$ cat src/rtl/ae_buffer_sched.sv
// Acquisition-engine buffer sequencer: waits for the buffer fill threshold, then
// walks the channel list, positions the read pointer and streams each channel's samples.
module ae_buffer_sched #(
  parameter int unsigned ADDR_WIDTH = 15,
  parameter int unsigned CH_WIDTH   = 6
) (
  input  logic                    clk,
  input  logic                    rst_b,
  input  logic                    start,
  input  logic                    refill_en,
  input  logic [ADDR_WIDTH-9:0]   cfg_threshold,
  input  logic [CH_WIDTH-1:0]     channel_num,
  input  logic                    abort,
  output logic                    busy,
  output logic                    done,
  output logic                    error,
  output logic                    ch_req,
  output logic [CH_WIDTH-1:0]     ch_index,
  input  logic [ADDR_WIDTH+2:0]   ch_start_addr,
  input  logic [ADDR_WIDTH+2:0]   ch_sample_cnt,
  output logic                    refill,
  output logic [ADDR_WIDTH-9:0]   threshold,
  input  logic                    reach_threshold,
  output logic                    address_set,
  output logic [ADDR_WIDTH+2:0]   read_address,
  output logic                    read_next,
  input  logic                    sample_ready,
  input  logic                    corr_ready,
  output logic                    corr_valid,
  output logic                    corr_last
);

  localparam int unsigned   SW       = ADDR_WIDTH + 3;
  localparam logic [SW:0]   CAPACITY = {1'b1, {SW{1'b0}}};
  localparam logic [SW-1:0] ONE      = SW'(1);

  typedef enum logic [2:0] {
    IDLE, FILL, CFG_RD, CFG_CHK, SET, PRIME, STREAM, DONE
  } state_t;

  state_t                  state_q;
  logic [CH_WIDTH-1:0]     chnum_q;
  logic [CH_WIDTH-1:0]     ch_index_q;
  logic [ADDR_WIDTH-9:0]   threshold_q;
  logic [SW-1:0]           read_address_q;
  logic [SW-1:0]           remaining_q;
  logic                    refill_q;
  logic                    ch_req_q;
  logic                    address_set_q;
  logic                    done_q;
  logic                    error_q;

  logic [SW:0]             end_addr_d;
  logic                    overrun_d;
  logic                    skip_d;
  logic                    xfer_d;
  logic                    last_xfer_d;
  logic                    advance_d;
  logic                    last_ch_d;

  assign end_addr_d  = {1'b0, ch_start_addr} + {1'b0, ch_sample_cnt};
  assign overrun_d   = end_addr_d > CAPACITY;
  assign skip_d      = (ch_sample_cnt == '0) || overrun_d;
  assign xfer_d      = (state_q == STREAM) && sample_ready && corr_ready && !abort;
  assign last_xfer_d = xfer_d && (remaining_q == ONE);
  assign advance_d   = ((state_q == CFG_CHK) && skip_d) || last_xfer_d;
  assign last_ch_d   = ({1'b0, ch_index_q} + 1'b1) == {1'b0, chnum_q};

  always_ff @(posedge clk or negedge rst_b) begin
    if (!rst_b) begin
      state_q        <= IDLE;
      chnum_q        <= '0;
      ch_index_q     <= '0;
      threshold_q    <= '0;
      read_address_q <= '0;
      remaining_q    <= '0;
      refill_q       <= 1'b0;
      ch_req_q       <= 1'b0;
      address_set_q  <= 1'b0;
      done_q         <= 1'b0;
      error_q        <= 1'b0;
    end else begin
      refill_q      <= 1'b0;
      ch_req_q      <= 1'b0;
      address_set_q <= 1'b0;
      done_q        <= 1'b0;
      error_q       <= 1'b0;
      if (abort) begin
        state_q    <= IDLE;
        ch_index_q <= '0;
      end else begin
        unique case (state_q)
          IDLE: if (start) begin
            refill_q    <= refill_en;
            chnum_q     <= channel_num;
            threshold_q <= cfg_threshold;
            ch_index_q  <= '0;
            state_q     <= FILL;
          end
          // refill_q is high only in the first FILL cycle, when reach_threshold may still be stale
          FILL: if (!refill_q && reach_threshold) begin
            if (chnum_q == '0) begin
              state_q <= DONE;
              done_q  <= 1'b1;
            end else begin
              state_q  <= CFG_RD;
              ch_req_q <= 1'b1;
            end
          end
          CFG_RD: state_q <= CFG_CHK;
          CFG_CHK: begin
            read_address_q <= ch_start_addr;
            remaining_q    <= ch_sample_cnt;
            error_q        <= (ch_sample_cnt != '0) && overrun_d;
            if (!skip_d) begin
              state_q       <= SET;
              address_set_q <= 1'b1;
            end
          end
          SET:    state_q <= PRIME;
          PRIME:  if (sample_ready) state_q <= STREAM;
          STREAM: if (xfer_d) remaining_q <= remaining_q - ONE;
          DONE:   state_q <= IDLE;
          default: state_q <= IDLE;
        endcase
        // Skips and the final transfer of a channel share one advance path
        if (advance_d) begin
          ch_index_q <= ch_index_q + 1'b1;
          if (last_ch_d) begin
            state_q <= DONE;
            done_q  <= 1'b1;
          end else begin
            state_q  <= CFG_RD;
            ch_req_q <= 1'b1;
          end
        end
      end
    end
  end

  assign busy         = (state_q != IDLE);
  assign done         = done_q & ~abort;
  assign error        = error_q & ~abort;
  assign ch_req       = ch_req_q & ~abort;
  assign address_set  = address_set_q & ~abort;
  assign ch_index     = ch_index_q;
  assign refill       = refill_q;
  assign threshold    = threshold_q;
  assign read_address = read_address_q;
  assign read_next    = xfer_d;
  assign corr_valid   = xfer_d;
  assign corr_last    = last_xfer_d;

endmodule

$ cat config.mk
export PLATFORM = asap7
export DESIGN_NAME = ae_buffer_sched
export DESIGN_NICKNAME = d
export VERILOG_FILES = /design/src/rtl/ae_buffer_sched.sv
export SDC_FILE = /design/constraint.sdc
export NUM_CORES = 1
export LEC_CHECK = 0
export BUFFER_PORTS_ARGS = -buffer_cell BUFx4_ASAP7_75t_R
export CORE_ASPECT_RATIO = 2
export CORE_MARGIN = 1.5
export CORE_UTILIZATION = 55
export CORNER = BC
export CTS_CLUSTER_DIAMETER = 25
export DETAILED_ROUTE_END_ITERATION = 10
export HOLD_SLACK_MARGIN = 8.0
export PLACE_DENSITY = 0.88
export SYNTH_ARGS = -nofsm -noshare
export SYNTH_HDL_FRONTEND = slang
export SYNTH_SLANG_ARGS = --single-unit
$ cat constraint.sdc
# times in ps, capacitances in fF
create_clock -name clk -period 842 [get_ports clk]
set_clock_uncertainty 5 [all_clocks]
set_input_delay 126.3 -clock clk [delete_from_list [all_inputs] [get_ports clk]]
set_output_delay 126.3 -clock clk [all_outputs]
set_load 0.5 [all_outputs]
Word level (Yosys, flattened, before mapping)
Index checks and enable logic that the tools add are counted.

word-level totals
  register bits = 63
  input port bits = 57
  output and inout bits = 40
  logic and storage cells = 95

cells by class
  $add $sub $neg = 4
  order comparisons = 1
  equal/unequal tests = 14
  mux-type cells = 35
  bitwise gates (word level) = 5
  reduce and logical (&&, ||, !) cells = 25

operator list
  operator               number
  $pmux 18 s2            1
  $mux 3                 8
  $mux 6                 4
  $pmux 3 s7             1
  $mux 1                 20
  $add 18x18->19         1
  $gt 19x19->1 const B   1
  $eq 18x1->1 const B    1
  $logic_not 18->1       1
  $mux 18                1
  $reduce_bool 18->1     1
  $sub 18x1->18 const B  1
  $ne 4x4->1 const B     4
  $eq 3x3->1 const B     4
  $reduce_bool 3->1      3
  $reduce_bool 9->1      1
  $add 6x1->7 const B    1
  $eq 7x6->1             1
  $logic_and 1x1->1      7
  $add 6x1->6 const B    1
  $eq 3x2->1 const B     2
  $logic_not 6->1        1
  $reduce_and 3->1       2
  $reduce_and 5->1       1
  other kinds (9)        15

Longest topological paths before layout
Gate-level depths: netlist of run 1.

  depth in word-level cells = 8
  mapped depth = 12
  gate-level depth less buffers = 10

Least setup slack after synthesis of run 1
No wires, ideal clock.

  path kind = input to register
  start = in ch_sample_cnt[4]
  end = reg ch_index_q[2], in the netlist ch_index[2]
  data arrival time = 416.2 ps
  data required time = 831.3 ps
  setup slack = 415.1 ps
  stages = 12
  buffers on the path = 2
  cells stage by stage = BUFx6f XOR2x1 OA211x2 AOI21x1 XNOR2x2 OR5x1 OR5x1 OR5x1 OA211x2 BUFx6f OA211x2 AO221x2

between the ends
  word-level cells in the longest chain between the ends = 7
  elaborated cells between the ends (all ways) = 11
  those cells by class = add/sub: 1; order compare: 1; mux: 2; reduce/logical: 7

RTL lines
  element                                                       line  text
  start: declaration                                            20    input logic [ADDR_WIDTH+2:0] ch_sample_cnt,
  $add 18x18->19                                                61    assign end_addr_d = {1'b0, ch_start_addr} + {1'b0, ch_sample_cnt};
  $gt 19x19->1                                                  62    assign overrun_d = end_addr_d > CAPACITY;
  $logic_or 1x1->1 *                                            63    assign skip_d = (ch_sample_cnt == '0) || overrun_d;
  $logic_and 1x1->1 *                                           66    assign advance_d = ((state_q == CFG_CHK) && skip_d) || last_xfer_d;
  $logic_or 1x1->1 *                                            66
  $reduce_bool 3->1 (no line) / $mux 6 (equally long branches)  n/a
  $reduce_and 2->1 (no line) / $mux 6 (equally long branches)   n/a
  end signal: assignment                                        128   ch_index_q <= ch_index_q + 1'b1;
  end: declaration                                              43    logic [CH_WIDTH-1:0] ch_index_q;

Every way passes the cells marked *; elsewhere a longest branch is shown, timed or not.
A chain may end at the register's enable or synchronous reset.

Final worst setup path of run 1
  start = reg state_q[2]
  end = out corr_last

between the ends
  word-level cells in the longest chain between the ends = 5

RTL lines
  element                         line  text
  start: declaration              41    state_t state_q;
  start signal: assignment        71    state_q <= IDLE;
  start signal: assignment        89    state_q <= IDLE;
  start signal: assignment        98    state_q <= FILL;
  $eq 3x3->1                      64    assign xfer_d = (state_q == STREAM) && sample_ready && corr_ready && !abort;
  $logic_and 1x1->1 (3 in a row)  64
  $logic_and 1x1->1               65    assign last_xfer_d = xfer_d && (remaining_q == ONE);
  end: declaration                30    output logic corr_last

Every way passes these cells.

==> results.py, run 1 <==
metrics = {
    "run_status": {
        "outcome": "complete, no violations",
    },
    "timing": {
        "fmax_ghz": 2.16,
        "rsz0062_at_grt": "false",
        "slew_headroom_pct": 36.8,
        "hold_violations": 0,
        "finalCriticalPeriod_ps": 464,
        "fin_ws_ps": 378,
        "final-setup-viol-count": 0,
        "finalCritPeriodShare_pct": 55.1,
        "worst_pin_slew_ps": 202,
        "whs_ps": 37.5,
        "fin_setup_tns_ps": 0,
        "maxSlewViolCount": 0,
    },
    "grt": {
        "grt_util_all_layers_pct": 9.80,
        "grt_overflow": 0,
        "grt_pass1_vias": 5561,
        "grt_max_degree": 64,
        "grt_pass1_wl_um": 2720,
    },
    "synthesis": {
        "ys_warn_count": 1,
        "async_flop_share_pct": 100,
        "synth_area_um2": 72.8,
        "synthDistinctLibCells": 37,
        "synth.top_cell.area_share_pct": 32.8,
        "ys_ff_latch": 63,
        "synth_common_cells": "AO21x1 (67), DFFASRHQNx1 (63), INVx1 (62), AND2x2 (38), NOR2x1 (36)",
        "yosys.area.top_type": "DFFASRHQNx1",
        "synthFlopType": "DFFASRHQNx1",
        "syn_area_per_cell_um2": 0.131,
        "synth.area.top_cells": "DFFASRHQNx1 (33%), AO21x1 (8.0%), AND2x2 (4.6%)",
        "yosysMostFrequentCell": "AO21x1",
        "synth_cells": 558,
        "synth-seq-area-share_pct": 32.8,
    },
    "die": {
        "core_area_um2": 129,
        "ioPinCount": 97,
        "die_w_um": 11.1,
        "start_util_pct": 56.5,
        "die_area_um2": 215,
        "die_y_um": 19.3,
        "rows": 59,
    },
    "placement": {
        "place_congestion": 0.581,
        "placed_area_um2": 86.7,
        "portBuffers": 96,
        "place_ws_ps": 397,
        "post-dp-hpwl_um": 1420,
    },
    "clock_tree": {
        "cts.repair.resized": 0,
        "cts_max_level": 3,
        "cts_setup_buffers": 0,
        "clk_pin_slew_ps": 16,
        "cts_root_buffer": "BUFx4",
        "cts-buffers-inserted": 9,
        "clk_latency_ps": 46,
        "clk_path_buf_depth": 2,
        "hold_buffers": 0,
        "cts_tree": "done",
        "cts.sinks": 63,
    },
    "detailed_routing": {
        "drt-initial-drc-count": 130,
        "m2_length_um": 481,
        "drc": 0,
        "num_vias": 5811,
        "routedWlPerCell_um": 2.13,
        "drt_pass1_iterations": 4,
        "m4_length_um": 168,
        "postRouteAntennaNets": 0,
        "via_per_inst": 7.06,
        "wl_um": 1750,
        "m3_wirelength_um": 1030,
    },
    "run": {
        "maxCapViolCount": 0,
    },
    "worst_setup_path": {
        "critical-path-slowest-cell": "AND3x1",
        "critPathLaunchType": "flip-flop",
        "path_delay_family": "simple AND/OR/NAND/NOR gates",
        "crit_type": "reg -> out",
        "crit_path_end_kind": "primary output",
        "cp_max_fo": 28,
        "required_ps": 711,
        "critical_path.max_stage_delay_ps": 94,
        "cp.buffers_inverters": 2,
        "path_cells": "INVx1, AND3x1, AND4x1, AND4x1, AND3x1, BUFx4",
        "critPathArrivalTime_ps": 332,
    },
    "hold_path": {
        "hold_class": "reg -> reg",
    },
    "final_layout": {
        "fin_area_um2": 88.5,
        "antenna_cells": 0,
        "drive_gt1_share_pct": 34.9,
        "area_delta_synth_final_pct": 21.5,
        "nets": 757,
    },
    "power_and_ir_drop": {
        "p_per_area_nw_per_um2": 6650,
        "total_power_mw": 0.589,
        "ir_drop_uv": 2050,
        "leakagePower_nw": 48.6,
    },
}
-- where the power goes --
group / leakage, nW / internal (mW) / switching (mW)
registers: 7.24 / 0.175 / 0.0537
logic: 39.9 / 0.152 / 0.115
clock network: 1.51 / 0.0492 / 0.0438
-- stage by stage --
stage | util [%] | instances
4_1_cts | 68.6 | 823
2_1_floorplan | - | 620
3_3_place_gp | 67.2 | 807
6_report | 68.6 | 823
3_5_place_dp | 67.2 | 807
5_1_grt | 68.6 | 823
-- path summary, 6_finish.rpt --
path,startpoint,end,slack [ps],depth (start not counted)
setup reg to reg,state_q[2]$_DFFE_PN0P_,ch_index[1]$_DFFE_PN0P_,444,10
min in group asynchronous,rst_b,refill$_DFF_PN0_,89,1
max in group asynchronous,rst_b,read_address[8]$_DFFE_PN0P_,697,1
hold / removal,remaining_q[9]$_DFFE_PN0P_,remaining_q[9]$_DFFE_PN0P_,37,1
hold reg to reg,remaining_q[9]$_DFFE_PN0P_,remaining_q[9]$_DFFE_PN0P_,37,1
setup / recovery,state_q[2]$_DFFE_PN0P_,corr_last,378,6
-- per-layer routing --
metal	part of all wire (%)	vias up	GRT usage (%)
M7	0	-	0
M6	0	0	0
M5	4.2	0	2.94
M3	59	409	24.2
M2	28	3154	16.9
M4	9.6	63	2.78
M1	-	2185	-
-- cells by family (layout without fill, tap and decap cells) --
group | Yosys count | count (layout) | synth area share (%)
AOI/OAI and AO/OA | 167 | 167 | 26.3
xor gates and xnor gates | 38 | 38 | 8.41
adders and majority gates | 12 | 12 | 2.16
buffers and inverters | 90 | 175 | 6.77
DFF | 63 | 63 | 32.8
other | 1 | 63 | 0.0600
and+or+nand+nor | 187 | 187 | 23.5
-- placed cells by master (no fill, tap or decap), drive strengths merged, types with 4 or more instances in the layout --
master	instances
AND2	38
AND3	34
INV	66
DFFASRHQN	63
MAJ	12
OAI21	16
AO221	9
OAI22	5
AO21	67
OR4	5
NAND2	17
XNOR2	16
BUF	109
AOI21	6
OA21	16
OR5	5
XOR2	22
OA22	4
OR3	18
TIEHI	63
NOR2	36
AND4	22
AOI211	4
OA211	11
AO22	6
AOI22	15
OR2	8
-- flip-flops by register name, indices dropped and copies added (netlist names) --
name           flops
address_set_q      1
ch_index           6
ch_req_q           1
chnum_q            6
done_q             1
error_q            1
read_address      18
refill             1
remaining_q       18
state_q            3
threshold          7
-- cell type report --
class | count | area (um2)
Fill cell | 679 | 40.5
Inverter | 62 | 2.71
Timing Repair Buffer | 97 | 9.89
Tap cell | 118 | 3.44
Tie cell | 63 | 2.76
Clock buffer | 12 | 1.56
Clock inverter | 4 | 0.306
Sequential cell | 63 | 23.9
Multi-Input combinational cell | 404 | 44.0
No activity file was read; power rests on OpenSTA's default activity.
==> run 2: changes to the inputs <==
--- a/config.mk
+++ b/config.mk
@@ -8,12 +8,12 @@
 export BUFFER_PORTS_ARGS = -buffer_cell BUFx4_ASAP7_75t_R
 export CORE_ASPECT_RATIO = 2
 export CORE_MARGIN = 1.5
-export CORE_UTILIZATION = 55
+export CORE_UTILIZATION = 52
 export CORNER = BC
 export CTS_CLUSTER_DIAMETER = 25
 export DETAILED_ROUTE_END_ITERATION = 10
 export HOLD_SLACK_MARGIN = 8.0
-export PLACE_DENSITY = 0.88
+export PLACE_DENSITY = 0.87
 export SYNTH_ARGS = -nofsm -noshare
 export SYNTH_HDL_FRONTEND = slang
 export SYNTH_SLANG_ARGS = --single-unit
==> constraint.sdc (replaced) <==
# times in ps, capacitances in fF
create_clock -name clk -period 423 [get_ports clk]
set_clock_uncertainty 5 [all_clocks]
set_input_delay 63.45 -clock clk [delete_from_list [all_inputs] [get_ports clk]]
set_output_delay 63.45 -clock clk [all_outputs]
set_load 0.5 [all_outputs]
==> run 2 against run 1 <==
Worst setup slack got worse by 290 ps. Clock-buffer cell count up 4. Sequential share of layout area shrank 0.21 points. Routed wire length is 0.91% higher. Worst hold slack worse by 12 ps. Critical endpoint is now ch_index[2]$_DFFE_PN0P_.
==> results.py, run 2 (synthesized netlist as in run 1, its figures left out) <==
metrics = {
    "detailed_routing": {
        "postRouteAntennaNets": 0,
        "drt_pass1_iterations": 4,
        "routedWlPerCell_um": 2.13,
        "via_per_inst": 7.06,
        "wl_um": 1770,
        "drt-initial-drc-count": 147,
        "num_vias": 5855,
        "drc": 0,
    },
    "run": {
        "maxCapViolCount": 0,
    },
    "final_layout": {
        "nets": 759,
        "drive_gt1_share_pct": 35.1,
        "fin_area_um2": 89.2,
        "final_common_cell": "BUFx4",
        "area_delta_synth_final_pct": 22.5,
        "layout_common_cells": "BUFx4 (105), AO21x1 (67), DFFASRHQNx1 (63), TIEHIx1 (63), INVx1 (62)",
        "antenna_cells": 0,
        "num-fill-cells": 733,
    },
    "hold_path": {
        "min-delay-start": "refill_en",
        "min_to": "refill$_DFF_PN0_",
        "hold_depth": 2,
        "hold_class": "in -> reg",
    },
    "clock_tree": {
        "hold_buffers": 0,
        "cts_setup_buffers": 0,
        "clk_pin_slew_ps": 16,
        "cts_tree": "done",
        "cts.repair.resized": 0,
        "clk_path_buf_depth": 2,
        "clk_latency_ps": 47,
        "cts_max_level": 3,
        "cts-buffers-inserted": 9,
        "cts_root_buffer": "BUFx4",
        "cts.sinks": 63,
    },
    "timing": {
        "whs_ps": 25.6,
        "finalCritPeriodShare_pct": 80.2,
        "worst_pin_slew_ps": 155,
        "hold_violations": 0,
        "fin_setup_tns_ps": 0,
        "finalCriticalPeriod_ps": 339,
        "rsz0062_at_grt": "false",
        "slew_headroom_pct": 51.7,
        "maxSlewViolCount": 0,
        "final-setup-viol-count": 0,
        "fmax_ghz": 2.95,
    },
    "die": {
        "core_area_um2": 137,
        "die_y_um": 19.7,
        "rows": 61,
        "die_area_um2": 224,
        "die_w_um": 11.4,
        "start_util_pct": 53.2,
        "ioPinCount": 97,
    },
    "placement": {
        "post-dp-hpwl_um": 1420,
        "place_congestion": 0.584,
        "portBuffers": 96,
        "placed_area_um2": 87.0,
    },
    "worst_setup_path": {
        "path_cells": "BUFx4, XOR2x1, OA211x2, AOI21x1, XNOR2x2, OR5x1, OR5x1, OR5x1, OA211x2, OA211x2, AO221x2",
        "rr_startpoint": "state_q[2]$_DFFE_PN0P_",
        "r2r_slack_ps": 102,
        "critPathLaunchType": "primary input",
        "cp.buffers_inverters": 1,
        "regToRegEndpoint": "ch_index[1]$_DFFE_PN0P_",
        "worstRegToRegCells": 10,
        "critical_path.max_stage_delay_ps": 39,
        "critical-path-slowest-cell": "OR5x1",
        "critPathArrivalTime_ps": 375,
        "crit_path_end_kind": "flip-flop",
        "required_ps": 458,
        "path_delay_family": "compound AO/OA/AOI/OAI gates",
        "crit_type": "in -> reg",
        "cp_max_fo": 9,
    },
    "grt": {
        "grt_pass1_vias": 5604,
        "grt_pass1_wl_um": 2700,
        "grt_max_degree": 64,
        "grt_overflow": 0,
        "grt_util_all_layers_pct": 9.43,
    },
    "power_and_ir_drop": {
        "leakagePower_nw": 49.2,
        "ir_drop_uv": 5040,
        "p_per_area_nw_per_um2": 13500,
    },
    "run_status": {
        "outcome": "complete, no violations",
    },
}
run 2: changes by cell type in the layout (fill, tap and decap cells not counted):
| cell | delta |
|---|---|
| BUFx3 | +2 |
| INVx4 | -1 |
| BUFx8 | +1 |
| INVx3 | -3 |
| BUFx12 | +2 |
| BUFx2 | +1 |
run 2: final cells by class:
| type | count | area, um2 | share of cell area [%] |
|---|---|---|---|
| multi-input combinational | 404 | 44.0 | 49.3 |
| clock buffer | 16 | 2.27 | 2.55 |
| sequential | 63 | 23.9 | 26.8 |
| timing repair buffer | 99 | 10.1 | 11.3 |
| tap | 122 | 3.56 | 3.99 |
| inverter | 62 | 2.71 | 3.04 |
| tie | 63 | 2.76 | 3.09 |
run 2: power breakdown:
group          internal (mW)  total (mW)  switching (mW)
clock                  0.138       0.219          0.0814
combinational          0.302       0.533           0.230
sequential             0.348       0.455           0.107
total                  0.788        1.21           0.419
run 2: worst max-delay path by stage:
stage | end | slack [ps] | start | cells after the start
2_1_floorplan | ch_index[2]$_DFFE_PN0P_ | 59 | ch_sample_cnt[4] | 12
3_3_place_gp | ch_index[2]$_DFFE_PN0P_ | 45 | ch_sample_cnt[4] | 11
3_5_place_dp | ch_index[2]$_DFFE_PN0P_ | 40 | ch_sample_cnt[4] | 11
4_1_cts | ch_index[2]$_DFFE_PN0P_ | 88 | ch_sample_cnt[4] | 11
5_1_grt | ch_index[2]$_DFFE_PN0P_ | 80 | ch_sample_cnt[4] | 11
6_report | ch_index[2]$_DFFE_PN0P_ | 84 | ch_sample_cnt[4] | 11
run 2: per-stage QoR:
stage,setup slack [ps],instances,utilization (%),total power [mW]
floorplan,58.9,620,-,0.827
global placement,45.0,813,63.5,0.975
detailed placement,40.1,813,63.5,0.988
CTS,88.0,829,65.1,1.20
global route,80.5,829,65.1,1.24
finish,83.5,829,65.1,1.21
run 2: per-layer routing:
metal,vias to the layer above,wire (um),track usage (%)
M4,73,162,2.40
M5,0,76,2.89
M2,3218,491,16.3
M1,2190,-,-
M6,0,0,0
M3,374,1030,23.3
M7,-,0,0
==> run 3: changes to the inputs <==
--- a/config.mk
+++ b/config.mk
@@ -8,12 +8,12 @@
 export BUFFER_PORTS_ARGS = -buffer_cell BUFx4_ASAP7_75t_R
 export CORE_ASPECT_RATIO = 2
 export CORE_MARGIN = 1.5
-export CORE_UTILIZATION = 52
+export CORE_UTILIZATION = 55
 export CORNER = BC
 export CTS_CLUSTER_DIAMETER = 25
 export DETAILED_ROUTE_END_ITERATION = 10
 export HOLD_SLACK_MARGIN = 8.0
-export PLACE_DENSITY = 0.87
+export PLACE_DENSITY = 0.88
 export SYNTH_ARGS = -nofsm -noshare
 export SYNTH_HDL_FRONTEND = slang
 export SYNTH_SLANG_ARGS = --single-unit
==> constraint.sdc (replaced) <==
# times in ps, capacitances in fF
create_clock -name clk -period 330 [get_ports clk]
set_clock_uncertainty 5 [all_clocks]
set_input_delay 49.5 -clock clk [delete_from_list [all_inputs] [get_ports clk]]
set_output_delay 49.5 -clock clk [all_outputs]
set_load 0.5 [all_outputs]
==> run 3 against run 2 <==
Worst hold slack got worse by 13 ps. Register-to-register slack got worse by 87 ps. Combinational power increased by 34%. Worst setup slack got worse by 68 ps. First-iteration DRC count increased by 20%. Die area decreased by 4.3%. Routed wire length increased by 3.3%. Critical endpoint is now ch_index[1]$_DFFE_PN0P_. Largest cell class unchanged.
==> results.py, run 3 (synthesized netlist as in run 1, its figures left out) <==
metrics = {
    "run_status": {
        "outcome": "complete, no violations",
    },
    "detailed_routing": {
        "num_vias": 5998,
        "drc": 0,
        "routedWlPerCell_um": 2.10,
        "wl_um": 1820,
        "postRouteAntennaNets": 0,
        "drt_pass1_iterations": 4,
        "via_per_inst": 6.91,
        "drt-initial-drc-count": 177,
    },
    "die": {
        "ioPinCount": 97,
        "start_util_pct": 56.5,
        "die_y_um": 19.3,
        "die_area_um2": 215,
        "die_w_um": 11.1,
        "core_area_um2": 129,
        "rows": 59,
    },
    "timing": {
        "fmax_ghz": 3.18,
        "rsz0062_at_grt": "false",
        "worst_pin_slew_ps": 131,
        "finalCriticalPeriod_ps": 315,
        "maxSlewViolCount": 0,
        "slew_headroom_pct": 59.1,
        "finalCritPeriodShare_pct": 95.4,
        "final-setup-viol-count": 0,
        "fin_ws_ps": 15.1,
        "hold_violations": 0,
    },
    "worst_setup_path": {
        "regToRegEndpoint": "ch_index[1]$_DFFE_PN0P_",
        "path_cells": "INVx1, AND3x1, AND4x1, AND4x1, AND3x1, OR3x1, OA21x2, OA31x2, NOR2x1, AO221x2",
        "critPathArrivalTime_ps": 352,
        "crit_type": "reg -> reg",
        "critPathLaunchType": "flip-flop",
        "critical_path.max_stage_delay_ps": 55,
        "r2r_slack_ps": 15,
        "crit_path_end_kind": "flip-flop",
        "required_ps": 367,
        "rr_startpoint": "state_q[2]$_DFFE_PN0P_",
        "critical-path-slowest-cell": "DFFASRHQNx1",
        "worstRegToRegCells": 10,
        "cp_max_fo": 6,
    },
    "clock_tree": {
        "hold_buffers": 0,
        "cts.repair.resized": 0,
        "cts_tree": "done",
        "clk_latency_ps": 47,
        "cts-buffers-inserted": 9,
        "cts_setup_buffers": 0,
        "clk_path_buf_depth": 2,
        "cts_root_buffer": "BUFx4",
        "cts.sinks": 63,
        "clk_pin_slew_ps": 16,
        "cts_max_level": 3,
    },
    "final_layout": {
        "layout_common_cells": "BUFx4 (105), AO21x1 (67), DFFASRHQNx1 (63), TIEHIx1 (63), INVx1 (62)",
        "nets": 802,
        "final_common_cell": "BUFx4",
        "drive_gt1_share_pct": 38.8,
        "stdcell_count": 868,
        "antenna_cells": 0,
        "area_delta_synth_final_pct": 27.3,
    },
    "placement": {
        "place_ws_ps": -20.0,
        "place_congestion": 0.572,
        "post-dp-hpwl_um": 1480,
        "portBuffers": 96,
        "placed_cells": 852,
    },
    "power_and_ir_drop": {
        "ir_drop_uv": 5460,
        "p_per_area_nw_per_um2": 16700,
        "leakagePower_nw": 52.0,
        "total_power_mw": 1.55,
    },
    "grt": {
        "grt_pass1_wl_um": 2810,
        "grt_overflow": 0,
        "grt_util_all_layers_pct": 10.2,
        "grt_pass1_vias": 5756,
        "grt_max_degree": 64,
    },
    "run": {
        "maxCapViolCount": 0,
    },
    "hold_path": {
        "min-delay-start": "refill_en",
        "hold_class": "in -> reg",
        "min_to": "refill$_DFF_PN0_",
        "hold_depth": 2,
    },
}
==> run 3: how the worst max path moves through the flow <==
stage / start / to / slack (ps) / cells after the start
finish: state_q[2]$_DFFE_PN0P_ / ch_index[1]$_DFFE_PN0P_ / 15 / 10
global route: state_q[2]$_DFFE_PN0P_ / ch_index[1]$_DFFE_PN0P_ / 7 / 10
CTS: state_q[2]$_DFFE_PN0P_ / ch_index[1]$_DFFE_PN0P_ / 17 / 10
detailed placement: ch_sample_cnt[4] / ch_index[2]$_DFFE_PN0P_ / -20 / 11
global placement: ch_sample_cnt[4] / ch_index[2]$_DFFE_PN0P_ / -15 / 11
floorplan: ch_sample_cnt[4] / ch_index[2]$_DFFE_PN0P_ / -7 / 12
==> run 3: per-layer routing <==
layer	global-route usage, %	vias to the layer above	wire (um)	share of wire (%)
M1	-	2275	-	-
M2	17.5	3240	516	28
M3	25.2	403	1060	58
M4	2.44	80	158	8.7
M5	3.58	0	94	5.2
M6	0	0	0	0
M7	0	-	0	0
==> run 3: worst max-delay path: cells and delay by family (launching register included) <==
family          cells  cell delay (ps)
compound gates      3               71
buf+inv             1               23
flops               1               55
simple gates        6              153
==> run 3: final cells by class <==
class	count	area (um2)
Multi-Input combinational cell	404	44.0
Fill cell	642	36.3
Sequential cell	63	23.9
Timing Repair Buffer	142	13.9
Tap cell	118	3.44
Tie cell	63	2.76
Inverter	62	2.71
Clock buffer	13	1.79
Clock inverter	3	0.248
==> run 3: per-stage QoR <==
step / util (%) / hold slack [ps] / instance area [um2] / setup TNS (ps)
6_report: 71.8 / 13.1 / 92.7 / 0
5_1_grt: 71.8 / 11.0 / 92.7 / 0
4_1_cts: 71.8 / 11.9 / 92.7 / 0
3_5_place_dp: 70.3 / 38.8 / 90.7 / -161
3_3_place_gp: 70.3 / 36.7 / 90.7 / -107
2_1_floorplan: - / 27.6 / 75.7 / -14.2
==> run 3: power by group <==
part           internal [mW]  leakage (nW)  switching, mW
Combinational          0.407          43.0          0.304
Clock                  0.145          1.70          0.114
Sequential             0.445          7.24          0.134
